File: src/rtl/fgpa_draw_pkg.sv
// Shared types and constants for the frame draw sequencer and its command FIFO.
package fgpa_draw_pkg;

    // Sequencer states, in the order a frame walks through them.
    typedef enum logic [2:0] {
        ST_IDLE,
        ST_CLEAR,
        ST_CLEAR_WAIT,
        ST_FETCH,
        ST_ISSUE,
        ST_DRAW_WAIT,
        ST_SWAP
    } seq_state_t;

    // Draw engine opcodes.
    localparam logic [3:0] OP_NOP      = 4'h0;
    localparam logic [3:0] OP_LINE     = 4'h1;
    localparam logic [3:0] OP_TRIANGLE = 4'h2;
    localparam logic [3:0] OP_FILL_TRI = 4'h3;
    localparam logic [3:0] OP_RECT     = 4'h4;

    // Default SDRAM bases of the two pixel buffers.
    localparam logic [31:0] DEF_BUF0_ADDR = 32'h0000_0000;
    localparam logic [31:0] DEF_BUF1_ADDR = 32'h0012_C000;

    // One queued draw command: opcode, three vertices, colour, end-of-frame flag.
    typedef struct packed {
        logic [3:0]  opcode;
        logic [15:0] ax;
        logic [15:0] ay;
        logic [15:0] bx;
        logic [15:0] by;
        logic [15:0] cx;
        logic [15:0] cy;
        logic [23:0] colour;
        logic        last;
    } draw_cmd_t;

    localparam int unsigned DRAW_CMD_W = $bits(draw_cmd_t);

    // Base address of the buffer that is not currently the back buffer.
    function automatic logic [31:0] other_buffer(input logic [31:0] cur,
                                                 input logic [31:0] buf0,
                                                 input logic [31:0] buf1);
        return (cur == buf1) ? buf0 : buf1;
    endfunction

endpackage

File: src/rtl/draw_cmd_fifo.sv
// Single-clock show-ahead FIFO for draw commands; the head entry is always on dout.
module draw_cmd_fifo
    import fgpa_draw_pkg::*;
#(
    parameter int unsigned DEPTH = 8,
    parameter int unsigned WIDTH = DRAW_CMD_W
) (
    input  logic             sys_clk,
    input  logic             reset,
    input  logic             push,
    input  logic             pop,
    input  logic [WIDTH-1:0] din,
    output logic [WIDTH-1:0] dout,
    output logic             full,
    output logic             empty
);

    localparam int unsigned PW = $clog2(DEPTH);
    localparam int unsigned CW = PW + 1;

    logic [WIDTH-1:0] mem_q [DEPTH];
    logic [PW-1:0]    wr_ptr_q, wr_ptr_d;
    logic [PW-1:0]    rd_ptr_q, rd_ptr_d;
    logic [CW-1:0]    count_q, count_d;
    logic             do_push;
    logic             do_pop;

    assign full    = (count_q == CW'(DEPTH));
    assign empty   = (count_q == '0);
    assign do_push = push && !full;
    assign do_pop  = pop && !empty;
    assign dout    = mem_q[rd_ptr_q];

    // Next pointers and occupancy; pointers wrap naturally at the power-of-two depth.
    always_comb begin
        wr_ptr_d = wr_ptr_q;
        rd_ptr_d = rd_ptr_q;
        count_d  = count_q;
        if (do_push) begin
            wr_ptr_d = wr_ptr_q + PW'(1);
        end
        if (do_pop) begin
            rd_ptr_d = rd_ptr_q + PW'(1);
        end
        case ({do_push, do_pop})
            2'b10:   count_d = count_q + CW'(1);
            2'b01:   count_d = count_q - CW'(1);
            default: count_d = count_q;
        endcase
    end

    // Pointer and occupancy registers.
    always_ff @(posedge sys_clk) begin
        if (reset) begin
            wr_ptr_q <= '0;
            rd_ptr_q <= '0;
            count_q  <= '0;
        end else begin
            wr_ptr_q <= wr_ptr_d;
            rd_ptr_q <= rd_ptr_d;
            count_q  <= count_d;
        end
    end

    // Entry storage; contents need no reset since empty gates every read.
    always_ff @(posedge sys_clk) begin
        if (do_push) begin
            mem_q[wr_ptr_q] <= din;
        end
    end

endmodule

File: src/rtl/frame_draw_sequencer.sv
// Per-frame scheduler: clears the back buffer on a frame tick, feeds queued
// commands to the draw engine one at a time, then swaps buffers on the last one.
module frame_draw_sequencer
    import fgpa_draw_pkg::*;
#(
    parameter int unsigned FIFO_DEPTH = 8,
    parameter logic [31:0] BUF0_ADDR  = DEF_BUF0_ADDR,
    parameter logic [31:0] BUF1_ADDR  = DEF_BUF1_ADDR
) (
    input  logic        sys_clk,
    input  logic        reset,
    input  logic        frame_start,
    input  logic        cmd_valid,
    output logic        cmd_ready,
    input  logic [3:0]  cmd_opcode,
    input  logic [15:0] cmd_ax,
    input  logic [15:0] cmd_ay,
    input  logic [15:0] cmd_bx,
    input  logic [15:0] cmd_by,
    input  logic [15:0] cmd_cx,
    input  logic [15:0] cmd_cy,
    input  logic [23:0] cmd_colour,
    input  logic        cmd_last,
    output logic        clear_start,
    input  logic        clear_done,
    output logic        draw_en,
    output logic [3:0]  draw_opcode,
    output logic [15:0] draw_ax,
    output logic [15:0] draw_ay,
    output logic [15:0] draw_bx,
    output logic [15:0] draw_by,
    output logic [15:0] draw_cx,
    output logic [15:0] draw_cy,
    output logic [23:0] draw_colour,
    input  logic        draw_done,
    output logic        swap_buffer,
    output logic [31:0] base_addr,
    output logic        busy,
    output logic [7:0]  frame_drops
);

    seq_state_t  state_q, state_d;
    draw_cmd_t   issue_q, issue_d;
    logic [31:0] base_q, base_d;
    logic [7:0]  drops_q, drops_d;

    draw_cmd_t   cmd_in;
    draw_cmd_t   fifo_dout;
    logic        fifo_push;
    logic        fifo_pop;
    logic        fifo_full;
    logic        fifo_empty;

    assign cmd_in = '{opcode: cmd_opcode, ax: cmd_ax, ay: cmd_ay,
                      bx: cmd_bx, by: cmd_by, cx: cmd_cx, cy: cmd_cy,
                      colour: cmd_colour, last: cmd_last};

    assign cmd_ready = !fifo_full;
    assign fifo_push = cmd_valid && cmd_ready;

    draw_cmd_fifo #(
        .DEPTH (FIFO_DEPTH),
        .WIDTH (DRAW_CMD_W)
    ) u_fifo (
        .sys_clk (sys_clk),
        .reset   (reset),
        .push    (fifo_push),
        .pop     (fifo_pop),
        .din     (cmd_in),
        .dout    (fifo_dout),
        .full    (fifo_full),
        .empty   (fifo_empty)
    );

    // Frame sequencing: next state, Moore pulses and the FIFO pop.
    always_comb begin
        state_d     = state_q;
        clear_start = 1'b0;
        draw_en     = 1'b0;
        swap_buffer = 1'b0;
        fifo_pop    = 1'b0;
        case (state_q)
            ST_IDLE: begin
                if (frame_start) begin
                    state_d = ST_CLEAR;
                end
            end
            ST_CLEAR: begin
                clear_start = 1'b1;
                state_d     = ST_CLEAR_WAIT;
            end
            ST_CLEAR_WAIT: begin
                if (clear_done) begin
                    state_d = ST_FETCH;
                end
            end
            ST_FETCH: begin
                if (!fifo_empty) begin
                    fifo_pop = 1'b1;
                    state_d  = ST_ISSUE;
                end
            end
            ST_ISSUE: begin
                draw_en = 1'b1;
                state_d = ST_DRAW_WAIT;
            end
            ST_DRAW_WAIT: begin
                if (draw_done) begin
                    state_d = issue_q.last ? ST_SWAP : ST_FETCH;
                end
            end
            ST_SWAP: begin
                swap_buffer = 1'b1;
                state_d     = ST_IDLE;
            end
            default: begin
                state_d = ST_IDLE;
            end
        endcase
    end

    // Datapath next values: operand capture, buffer toggle, saturating drop count.
    always_comb begin
        issue_d = issue_q;
        base_d  = base_q;
        drops_d = drops_q;
        if (fifo_pop) begin
            issue_d = fifo_dout;
        end
        if (state_q == ST_SWAP) begin
            base_d = other_buffer(base_q, BUF0_ADDR, BUF1_ADDR);
        end
        if (frame_start && (state_q != ST_IDLE) && (drops_q != 8'hFF)) begin
            drops_d = drops_q + 8'd1;
        end
    end

    // State and datapath registers.
    always_ff @(posedge sys_clk) begin
        if (reset) begin
            state_q <= ST_IDLE;
            issue_q <= '0;
            base_q  <= BUF1_ADDR;
            drops_q <= '0;
        end else begin
            state_q <= state_d;
            issue_q <= issue_d;
            base_q  <= base_d;
            drops_q <= drops_d;
        end
    end

    assign busy        = (state_q != ST_IDLE);
    assign base_addr   = base_q;
    assign frame_drops = drops_q;
    assign draw_opcode = (issue_q.opcode == OP_NOP) ? OP_NOP : issue_q.opcode;
    assign draw_ax     = issue_q.ax;
    assign draw_ay     = issue_q.ay;
    assign draw_bx     = issue_q.bx;
    assign draw_by     = issue_q.by;
    assign draw_cx     = issue_q.cx;
    assign draw_cy     = issue_q.cy;
    assign draw_colour = issue_q.colour;

endmodule

File: config.mk
export PLATFORM = asap7
export DESIGN_NAME = frame_draw_sequencer
export DESIGN_NICKNAME = d
export VERILOG_FILES = /design/src/rtl/fgpa_draw_pkg.sv /design/src/rtl/draw_cmd_fifo.sv /design/src/rtl/frame_draw_sequencer.sv
export SDC_FILE = /design/constraint.sdc
export NUM_CORES = 1
export LEC_CHECK = 0
export ABC_AREA = 1
export BUFFER_PORTS_ARGS = -buffer_cell BUFx4_ASAP7_75t_R
export CAP_MARGIN = 30
export CORE_ASPECT_RATIO = 0.5
export CORE_MARGIN = 1
export CORE_UTILIZATION = 25
export CORNER = BC
export DETAILED_ROUTE_END_ITERATION = 12
export GPL_ROUTABILITY_DRIVEN = 0
export GPL_TIMING_DRIVEN = 1
export SETUP_SLACK_MARGIN = 50.0
export SYNTH_ARGS = -nofsm -noshare
export SYNTH_HDL_FRONTEND = slang
export SYNTH_SLANG_ARGS = --single-unit
File: constraint.sdc
# times in ps, capacitances in fF
create_clock -name sys_clk -period 350 [get_ports sys_clk]
set_input_delay 0 -clock sys_clk [delete_from_list [all_inputs] [get_ports sys_clk]]
set_output_delay 0 -clock sys_clk [all_outputs]
set_load 10 [all_outputs]
Yosys cells after proc, flatten, opt, wreduce, memory -nomap -nowiden
Memory sizes are Yosys's and may differ from the RTL's. A register that Yosys moved wholly into a read port is not among the register bits.
Cells that the tools add are included.
Widths: inputs -> output; s select.

word-level totals
  flip-flop bits (word level) = 53
  input bits = 131
  memory bits (writable) = 1,000
  memories = 1
  output and inout port bits = 169
  logic and storage cells = 56

operators by class
  add/sub/neg operators = 5
  reduce and logical (&&, ||, !) cells = 13
  mux-type cells = 16
  equality and inequality tests = 15

memories
  name          words  bits a word  rd ports  clocked after Yosys merged registers in  write ports  line                 source
  u_fifo.mem_q  8      125          1         1                                        1            draw_cmd_fifo.sv:21  logic [WIDTH-1:0] mem_q [DEPTH];

operators with widths
  cell                  count
  $eq 32x21->1 const B  1
  $mux 21               1
  $pmux 3 s6            1
  $mux 3                5
  $eq 3x3->1 const B    3
  $add 8x1->8 const B   1
  $logic_not 4->1       2
  $ne 2x2->1 const B    4
  $ne 8x8->1 const B    1
  $pmux 4 s2            1
  $mux 1                7
  $add 3x1->3 const B   2
  $eq 3x2->1 const B    2
  $logic_and 1x1->1     5
  $add 4x1->4 const B   1
  $eq 4x4->1 const B    1
  $mux 4                1
  $reduce_and 4->1      1
  $sub 4x1->4 const B   1
  $eq 3x1->1 const B    1
  $logic_not 3->1       1
  $reduce_bool 3->1     1
  $eq 2x1->1 const B    1
  $eq 2x2->1 const B    1
  other kinds (2)       3

Logic depth before layout (Yosys ltp)
Gate-level depths: netlist of the first run.

  depth in word-level cells = 6
  gate-level depth with buffers = 11
  depth with buffers taken out = 10

By module
From an unflattened synthesis of the first run, not the netlist that was laid out.

second synthesis, totals
  cell total of the unflattened synthesis = 5,682
  area, all modules = 738.667 µm²

modules (own cells, without submodules)
  module                instances  sequential area each (µm²)  cells an instance  area each (µm²)
  draw_cmd_fifo         1          295.391                     4,879              643.955
  frame_draw_sequencer  1          39.949                      803                94.712

Least setup slack after synthesis of the first run
No wires, ideal clock.

  kind = register -> register
  from = reg state_q[1]
  to = reg u_fifo.count_q[2]
  slack = 103.2 ps
  clock period less this slack = 246.8 ps
  path buffers = 0
  arrival time = 232.9 ps
  data required time = 336.1 ps
  library setup time = 13.9 ps
  cell stages (with the launch flop) = 11
  cells stage by stage = DFFHQNx1 > INVx1 > NAND3x1 > NOR2x1 > NAND2x1 > INVx1 > FAx1 > XNOR2x2 > AND3x1 > NOR2x1 > AOI21x1

between the ends
  cells in the longest elaborated chain, start to end = 5
  elaborated cells between the ends (all ways) = 7
  classes of those cells = eq/ne: 3; mux: 2; reduce/logical: 2

RTL lines
  item                                                    line                         source
  from (decl)                                             frame_draw_sequencer.sv:42   seq_state_t state_q, state_d;
  from (signal assigned)                                  frame_draw_sequencer.sv:146  state_q <= state_d;
  $eq 3x2->1 *                                            frame_draw_sequencer.sv:82   case (state_q)
  $mux 1 *                                                frame_draw_sequencer.sv:82
  $logic_and 1x1->1 *                                     draw_cmd_fifo.sv:31          assign do_pop = pop && !empty;
  $eq 2x1->1 / $eq 2x2->1 (equally long branches)         draw_cmd_fifo.sv:45          case ({do_push, do_pop})
  $pmux 4 s2 / $reduce_bool 2->1 (equally long branches)  -
  to (signal assigned)                                    draw_cmd_fifo.sv:61          count_q <= count_d;
  to (decl)                                               draw_cmd_fifo.sv:24          logic [CW-1:0] count_q, count_d;

Mark *: on every way between the ends. The rest lies on a longest branch, timed or not.
A chain may end at the register's enable or synchronous reset.

==> results of run 1 <==
-- where the power goes --
group | switching (uW) | internal, uW | total, uW
logic | 1830 | 1880 | 3710
clock network | 1830 | 2730 | 4550
registers | 571 | 6420 | 6990
-- state kept, by name, indices dropped and copies added, names as in the netlist, 4 cells and up --
register / count
draw_ay: 16
draw_ax: 16
u_fifo.mem_q: 1000
draw_cx: 16
issue_q: 5
draw_cy: 16
frame_drops: 8
draw_by: 16
draw_colour: 24
u_fifo.count_q: 4
draw_bx: 16
-- cell families after synthesis --
family	after synthesis	synth area share, %
compound gates	2234	29.3
simple gates	1818	19.8
buf+inv	1246	9.32
flops	1147	41.4
xor+xnor	3	0.0596
fa+ha+maj	1	0.0253
other cells	1	0.00542
-- synth_stat cells, drive strengths merged --
library cell	count
OR4	1
XNOR2	1
NOR3	1
AND4	1
FA	1
BUF	627
NAND3	4
AO21	520
AND3	154
XOR2	2
AOI21	589
OA21	596
DFFHQN	1147
TIELO	1
OAI21	529
NAND2	963
INV	619
AND2	5
OR2	1
OR3	1
NOR2	687
-- metal layers --
layer  wire length [um]  GRT usage [%]  vias up
M3                 9440           13.7     1826
M7                    0              0        -
M5                  490           1.06        2
M4                  902          0.757      440
M6                    0              0        0
M1                    -              -    22238
M2                 7360           14.3    30987
-- through the flow --
stage | cells | instance area, sq um | util (%) | total power [uW]
after detailed placement | 6845 | 827 | 25.8 | 10500
after CTS | 7876 | 928 | 28.9 | 15300
after global placement | 6845 | 827 | 25.8 | 10500
final | 7878 | 928 | 28.9 | 15200
after floorplan | 6477 | 808 | - | 10100
after global routing | 7878 | 928 | 28.9 | 15700
-- final timing paths --
kind	start	to	slack, ps	cells after the start
setup / recovery	u_fifo.rd_ptr_q[0]	draw_colour[21]	65	6
hold / removal	cmd_ax[5]	u_fifo.mem_q[0][110]	11	7
setup reg to reg	u_fifo.rd_ptr_q[0]	draw_colour[21]	65	6
hold reg to reg	base_addr[17]	base_addr[17]	40	1
-- what timing repair did --
item | CTS | global route
setup endpoints to repair | 0 | 9
hold endpoints to repair | 1146 | 0
hold buffers | 925 | 0
resized for setup | 0 | 4
-- layout make-up --
type                            count  area (sq um)  area share [%]
Sequential cell                  1147           335            36.0
Clock inverter                     10          1.65           0.177
Inverter                          619          27.2            2.93
Multi-Input combinational cell   4056           398            42.8
Timing Repair Buffer             1401           119            12.8
Clock buffer                       96          31.9            3.44
Tie cell                           28          1.22           0.132
Tap cell                          521          15.2            1.64
-- worst reg2reg max path: stages (launching register included) --
cell and delay [ps]:
DFFHQNx3 70, BUFx6f 39, NAND2x1 115, AO21x1 20, AOI21x1 10, OAI21x1 17
AOI21x1 11
==> results.py, run 1 <==
metrics = {
    "outcome": {
        "status": "finished, final reports clean",
    },
    "setup_path": {
        "worstSetupPathType": "reg -> reg",
        "cp_cell_sequence": "BUFx6f -> NAND2x1 -> AO21x1 -> AOI21x1 -> OAI21x1 -> AOI21x1",
        "cp-start-kind": "flop",
        "slowest_delay_ps": 70,
        "critPathArrivalTime_ps": 359,
        "critPathMaxFanout": 70,
        "slowest_stage": "DFFHQNx3",
        "crit_path_end_kind": "flop",
        "required_ps": 424,
        "crit_family": "flip-flops",
        "crit_top_cell": "AOI21x1",
        "path_buf_inv": 1,
    },
    "route": {
        "drtPass1Iterations": 4,
        "viasPerCell": 7.04,
        "ant_nets": 0,
        "routedWlPerCell_um": 2.31,
        "drc_errors": 0,
        "vias": 55493,
        "drtIter0Drc": 788,
        "wl_um": 18200,
    },
    "synth": {
        "synth.largest_area_cell": "DFFHQNx1",
        "synth_cell_types": 29,
        "syn_area_sq_um": 807,
        "synth_top_area_share_pct": 41.4,
        "syn_inst": 6450,
        "ys_seq_area_share_pct": 41.4,
        "yosys_warnings": 1,
        "ys_ff_latch": 1147,
        "synth_area_leaders": "DFFHQNx1 (41%), NAND2x1 (10%), AOI21x1 (8.5%)",
        "avgSynthCellArea_sq_um": 0.125,
    },
    "clock_tree": {
        "cts_setup_buffers": 0,
        "clk_latency_ps": 81,
        "cts-root-buf": "BUFx16f",
        "numCtsBuffers": 59,
        "cts_tree": "built",
        "clkTransAtPathRegs_ps": 17,
        "max-clock-path-buffers": 3,
        "htreeDepth": 2,
        "cts.sinks": 1147,
    },
    "final_layout": {
        "final_common_cell": "DFFHQNx1",
        "num_antenna_cells": 0,
        "nFillCells": 14204,
        "layout-drive-gt1-share_pct": 29.0,
        "syn2layout_area_growth_pct": 15.0,
        "final_cell_mix": "DFFHQNx1 (1143), NAND2x1 (955), BUFx2 (932), NOR2x1 (682), INVx1 (614)",
        "fin_nets": 7444,
    },
    "job": {
        "drv_cap": 0,
    },
    "timing": {
        "fmax_mhz": 3510,
        "finalCriticalPeriod_ps": 285,
        "fin_crit_sh_pct": 81.5,
        "finalSetupViolations": 0,
        "rsz0062_at_grt": "no",
        "slew_viol_final": 0,
        "fin_setup_tns_ps": 0,
        "finalWorstSetupSlack_ps": 64.7,
        "max_slew_margin_pct": 21.9,
        "tightest_slew_ps": 250,
        "hold_ws_ps": 11.1,
        "hold_violations": 0,
        "clock_skew_ps": 11.6,
    },
    "floorplan": {
        "dieArea_sq_mm": 0.00347,
        "die_w_um": 82.3,
        "core-area_sq_mm": 0.00321,
        "row_count": 148,
        "die_y_um": 42.2,
        "start_util_pct": 25.1,
        "io_pins": 300,
    },
    "global_routing": {
        "grt_start_max_net_pins": 145,
        "overflow": 0,
        "grt_pass1_wl_um": 27900,
        "first_global_vias": 51121,
        "globalRouteTotalUtil_pct": 6.20,
    },
    "min_path": {
        "min_path_type": "in -> reg",
    },
    "placement": {
        "place_ws_ps": 76.7,
        "dp_hpwl_um": 11400,
        "io_buffers": 271,
    },
    "pwr": {
        "leakage_uw": 0.606,
        "peakVddDrop_uv": 7190,
        "p_per_area_mw_per_mm2": 16400,
    },
}
Power figures use the tool's default switching activity.
==> inputs of run 2 (changes only) <==
==> constraint.sdc (replaced) <==
# times in ps, capacitances in fF
create_clock -name sys_clk -period 280 [get_ports sys_clk]
set_input_delay 0 -clock sys_clk [delete_from_list [all_inputs] [get_ports sys_clk]]
set_output_delay 0 -clock sys_clk [all_outputs]
set_load 10 [all_outputs]
==> results.py, run 2 (synthesis results as in run 1) <==
metrics = {
    "global_routing": {
        "first_global_vias": 51155,
        "grt_pass1_wl_um": 28200,
        "globalRouteTotalUtil_pct": 6.30,
        "overflow": 0,
        "grt_start_max_net_pins": 74,
    },
    "timing": {
        "hold_violations": 0,
        "finalSetupViolations": 0,
        "fin_crit_sh_pct": 99.1,
        "clock_skew_ps": 13.0,
        "rsz0062_at_grt": "yes",
        "max_slew_margin_pct": 27.5,
        "tightest_slew_ps": 232,
        "fin_setup_tns_ps": 0,
        "finalCriticalPeriod_ps": 278,
        "slew_viol_final": 0,
        "fmax_mhz": 3600,
    },
    "setup_path": {
        "crit_family": "compound AO/OA/AOI/OAI gates",
        "crit_path_end_kind": "flop",
        "cp-start-kind": "flop",
        "path_buf_inv": 3,
        "cp_cell_sequence": "BUFx3 -> BUFx4f -> BUFx10 -> NAND2x1 -> AO21x1 -> AOI21x1 -> OAI21x1 -> AOI21x1",
        "crit_top_cell": "AOI21x1",
        "worstSetupPathType": "reg -> reg",
        "slowest_stage": "DFFHQNx3",
        "critPathMaxFanout": 65,
        "slowest_delay_ps": 54,
        "critPathArrivalTime_ps": 357,
        "required_ps": 360,
    },
    "floorplan": {
        "start_util_pct": 25.1,
        "row_count": 148,
        "io_pins": 300,
        "die_w_um": 82.3,
        "core-area_sq_mm": 0.00321,
        "dieArea_sq_mm": 0.00347,
        "die_y_um": 42.2,
    },
    "clock_tree": {
        "htreeDepth": 2,
        "max-clock-path-buffers": 3,
        "clkTransAtPathRegs_ps": 16,
        "cts_tree": "built",
        "clk_latency_ps": 85,
        "cts.sinks": 1147,
        "cts-root-buf": "BUFx16f",
        "numCtsBuffers": 58,
    },
    "outcome": {
        "status": "finished, final reports clean",
    },
    "final_layout": {
        "final_common_cell": "DFFHQNx1",
        "largest_reg_flops": 1000,
        "layout-drive-gt1-share_pct": 33.3,
        "num_antenna_cells": 0,
        "stdcell_count": 8208,
        "syn2layout_area_growth_pct": 23.9,
        "regMostFlops": "u_fifo.mem_q",
        "fin_nets": 7770,
        "final_cell_mix": "DFFHQNx1 (1142), NAND2x1 (923), BUFx2 (842), NOR2x1 (624), INVx1 (611)",
    },
    "job": {
        "drv_cap": 0,
    },
    "route": {
        "wl_um": 20900,
        "drtPass1Iterations": 4,
        "ant_nets": 0,
        "vias": 59330,
        "viasPerCell": 7.23,
        "routedWlPerCell_um": 2.55,
        "drtIter0Drc": 664,
        "drc_errors": 0,
    },
    "min_path": {
        "min_path_type": "in -> reg",
    },
    "pwr": {
        "leakage_uw": 0.744,
        "peakVddDrop_uv": 8600,
        "p_per_area_mw_per_mm2": 19200,
    },
    "placement": {
        "dp_cells": 6887,
        "dp_hpwl_um": 11800,
        "io_buffers": 271,
    },
}
-- run 2: cell types whose count changed in the layout (fill, tap and decap cells not counted), sizes merged --
cell  change
BUF     +326
INV       +4
-- run 2: stage by stage --
step                utilization (%)  hold slack (ps)  total power, uW  worst slack [ps]  area (sq um)
global route                   31.2             3.45            19700              23.3          1000
detailed placement             26.0             25.2            13100              30.0           833
CTS                            29.1          0.00199            18900              44.7           933
floorplan                         -             5.57            12600              53.2           808
global placement               26.0             25.0            13100              31.2           833
finish                         31.2             8.46            19200              2.40          1000
-- run 2: worst paths after layout --
path	to	depth (start not counted)	slack [ps]	from
worst min-delay path	u_fifo.mem_q[2][13]	7	8	cmd_colour[12]
worst min register to register	base_addr[17]	1	40	base_addr[17]
worst max register to register	draw_colour[8]	8	2	u_fifo.rd_ptr_q[0]
worst max-delay path	draw_colour[8]	8	2	u_fifo.rd_ptr_q[0]
-- run 2: worst min-delay path, stage by stage --
cell,delay (ps)
BUFx2,12
BUFx2,13
BUFx2,13
BUFx4,17
BUFx2,12
BUFx2,15
OA21x2,17
-- run 2: timing repair --
item | in CTS | in global routing
hold endpoints to repair | 1146 | 0
hold buffers | 830 | 0
pin swaps | 11 | 127
setup buffers | 26 | 223
setup endpoints to repair | 759 | 762
cloned | 3 | 130
resized for setup | 85 | 586
-- run 2: report_power, final --
| part | internal (uW) | switching [uW] |
|---|---|---|
| combinational | 2520 | 2390 |
| sequential | 8020 | 720 |
| clock | 3250 | 2310 |
| total | 13800 | 5420 |
-- run 2: layer usage --
metal	share of wire [%]	wire length (um)	track usage [%]	vias up
M4	6.8	1430	0.923	438
M1	-	-	-	22893
M5	2.5	520	1.09	0
M6	0	0	0	0
M7	0	0	0	-
M3	51	10700	13.9	2595
M2	40	8280	14.4	33404
-- run 2: area by class of cell --
class	count	area [sq um]
multi-input combinational	4056	403
timing repair inverter	1	0.117
clock buffer	96	30.5
clock inverter	13	1.82
fill	14137	2210
tie	28	1.22
inverter	619	27.7
timing repair buffer	1727	186
sequential	1147	335
tap	521	15.2
==> inputs of run 3 (changes only) <==
--- a/config.mk
+++ b/config.mk
@@ -5,7 +5,7 @@
 export SDC_FILE = /design/constraint.sdc
 export NUM_CORES = 1
 export LEC_CHECK = 0
-export ABC_AREA = 1
+export ABC_AREA = 0
 export BUFFER_PORTS_ARGS = -buffer_cell BUFx4_ASAP7_75t_R
 export CAP_MARGIN = 30
 export CORE_ASPECT_RATIO = 0.5
==> results.py, run 3 <==
metrics = {
    "final_layout": {
        "design_area_sq_um": 881,
        "regMostFlops": "u_fifo.mem_q",
        "ff_latch_area_sq_um": 335,
        "final_common_cell": "DFFHQNx1",
        "syn2layout_area_growth_pct": 18.9,
        "num_antenna_cells": 0,
        "final_cell_mix": "DFFHQNx1 (1138), AO21x1 (880), BUFx2 (829), NOR2x1 (707), INVx1 (648)",
        "layout-drive-gt1-share_pct": 33.4,
        "fin_nets": 6938,
        "largest_reg_flops": 1000,
        "multi_input_area_sq_um": 331,
        "nFillCells": 12680,
    },
    "clock_tree": {
        "clk_latency_ps": 78,
        "cts_tree": "built",
        "max-clock-path-buffers": 3,
        "numCtsBuffers": 58,
        "cts-root-buf": "BUFx16f",
        "htreeDepth": 2,
        "clkTransAtPathRegs_ps": 17,
        "cts.sinks": 1147,
    },
    "timing": {
        "hold_violations": 0,
        "fmax_mhz": 3930,
        "finalWorstSetupSlack_ps": 25.5,
        "clock_skew_ps": 12.0,
        "slew_viol_final": 0,
        "finalSetupViolations": 0,
        "fin_setup_tns_ps": 0,
        "max_slew_margin_pct": 21.2,
        "fin_crit_sh_pct": 90.9,
        "rsz0062_at_grt": "yes",
        "finalCriticalPeriod_ps": 254,
        "tightest_slew_ps": 252,
    },
    "setup_path": {
        "worstSetupPathType": "reg -> reg",
        "cp-start-kind": "flop",
        "critPathMaxFanout": 68,
        "critPathArrivalTime_ps": 323,
        "required_ps": 349,
        "crit_path_end_kind": "flop",
    },
    "placement": {
        "dp_hpwl_um": 10500,
        "dpl_cell_area_sq_um": 761,
        "place_ws_ps": 31.5,
        "io_buffers": 271,
    },
    "floorplan": {
        "dieArea_sq_mm": 0.00320,
        "io_pins": 300,
        "core-area_sq_mm": 0.00295,
        "row_count": 142,
        "die_w_um": 79.0,
        "start_util_pct": 25.1,
        "die_y_um": 40.5,
    },
    "synth": {
        "syn_area_sq_um": 741,
        "synth_top_area_share_pct": 45.1,
        "ys_seq_area_share_pct": 45.1,
        "synthFlopType": "DFFHQNx1",
        "yosysMostFrequentCell": "DFFHQNx1",
        "ys_top_cells_by_count": "DFFHQNx1 (1147), AO21x1 (880), NOR2x1 (755), INVx1 (652), NAND2x1 (634)",
        "avgSynthCellArea_sq_um": 0.126,
        "synthArstFlopShare_pct": 0,
        "syn_inst": 5899,
        "ys_ff_latch": 1147,
        "synth_area_leaders": "DFFHQNx1 (45%), AO21x1 (10%), NOR2x1 (8.9%)",
        "yosys_warnings": 1,
        "synth.largest_area_cell": "DFFHQNx1",
        "synth_cell_types": 36,
    },
    "global_routing": {
        "first_global_vias": 47649,
        "globalRouteTotalUtil_pct": 6.36,
        "grt_start_max_net_pins": 69,
        "overflow": 0,
        "grt_pass1_wl_um": 26300,
    },
    "route": {
        "ant_nets": 0,
        "vias": 53732,
        "viasPerCell": 7.31,
        "drtPass1Iterations": 6,
        "routedWlPerCell_um": 2.51,
        "wl_um": 18500,
        "drc_errors": 0,
        "drtIter0Drc": 1180,
        "wl_m4_um": 1270,
        "wl_m3_um": 9530,
        "wl_m2_um": 7170,
    },
    "pwr": {
        "leakage_uw": 0.612,
        "p_total_uw": 18700,
        "peakVddDrop_uv": 8520,
        "p_per_area_mw_per_mm2": 21200,
    },
    "min_path": {
        "min_path_type": "in -> reg",
    },
    "outcome": {
        "status": "finished, final reports clean",
    },
    "job": {
        "drv_cap": 0,
    },
}
[run 3: critical path, cell delays in order (launching register included)]
cell	delay [ps]
DFFHQNx2	58
NOR2x2	28
BUFx6f	25
AND3x1	39
AO21x1	16
[run 3: cell type report]
cell class                 count  share of cell area (%)
sequential                  1147                    38.0
multi-input combinational   3482                    37.6
tie                           28                   0.139
inverter                     654                    3.26
clock inverter                14                   0.276
tap                          500                    1.65
clock buffer                  92                    3.47
timing repair buffer        1435                    15.7
[run 3: kinds of logic after synthesis]
| group | count (synthesis) | share of synthesized area [%] |
|---|---|---|
| and+or+nand+nor | 1816 | 21.5 |
| adders and majority gates | 1 | 0.0275 |
| xor gates and xnor gates | 7 | 0.151 |
| AOI/OAI and AO/OA | 1654 | 22.4 |
| other | 1 | 0.00590 |
| buffers and inverters | 1273 | 10.8 |
| DFF | 1147 | 45.1 |
[run 3: report_power, final]
part	total [uW]	switching (uW)	internal [uW]
combinational	4010	1520	2490
clock	5550	2270	3280
sequential	9100	927	8170
total	18700	4710	13900
[run 3: timing repair]
item,in CTS,in global routing
setup endpoints to repair,417,538
endpoints found under the hold margin,1137,0
hold buffers,816,0
pin swaps,9,73
resized for setup,21,236
setup buffers,22,63
cloned,2,42
[run 3: through the flow]
stage               cells  utilization [%]  hold WS (ps)
finish               7352             29.9          10.3
global route         7352             29.9          4.91
CTS                  7247             29.1       0.00361
detailed placement   6301             25.8          20.1
global placement     6301             25.8          20.1
floorplan            5926                -          3.58
[run 3: worst paths after layout]
| path | from | to | slack (ps) | cells after the start |
|---|---|---|---|---|
| worst max-delay path | u_fifo.wr_ptr_q[1] | u_fifo.mem_q[7][111] | 26 | 4 |
| worst min register to register | draw_by[7] | draw_by[7] | 44 | 2 |
| worst max register to register | u_fifo.wr_ptr_q[1] | u_fifo.mem_q[7][111] | 26 | 4 |
| worst min-delay path | cmd_ax[8] | u_fifo.mem_q[0][113] | 10 | 7 |
[run 3: layer usage]
metal | GRT usage (%) | vias to the layer above | share of wire [%]
M1 | - | 21103 | -
M2 | 14.4 | 29730 | 39
M3 | 14.2 | 2458 | 52
M4 | 0.697 | 439 | 6.9
M5 | 1.24 | 2 | 2.7
M6 | 0 | 0 | 0
M7 | 0 | - | 0
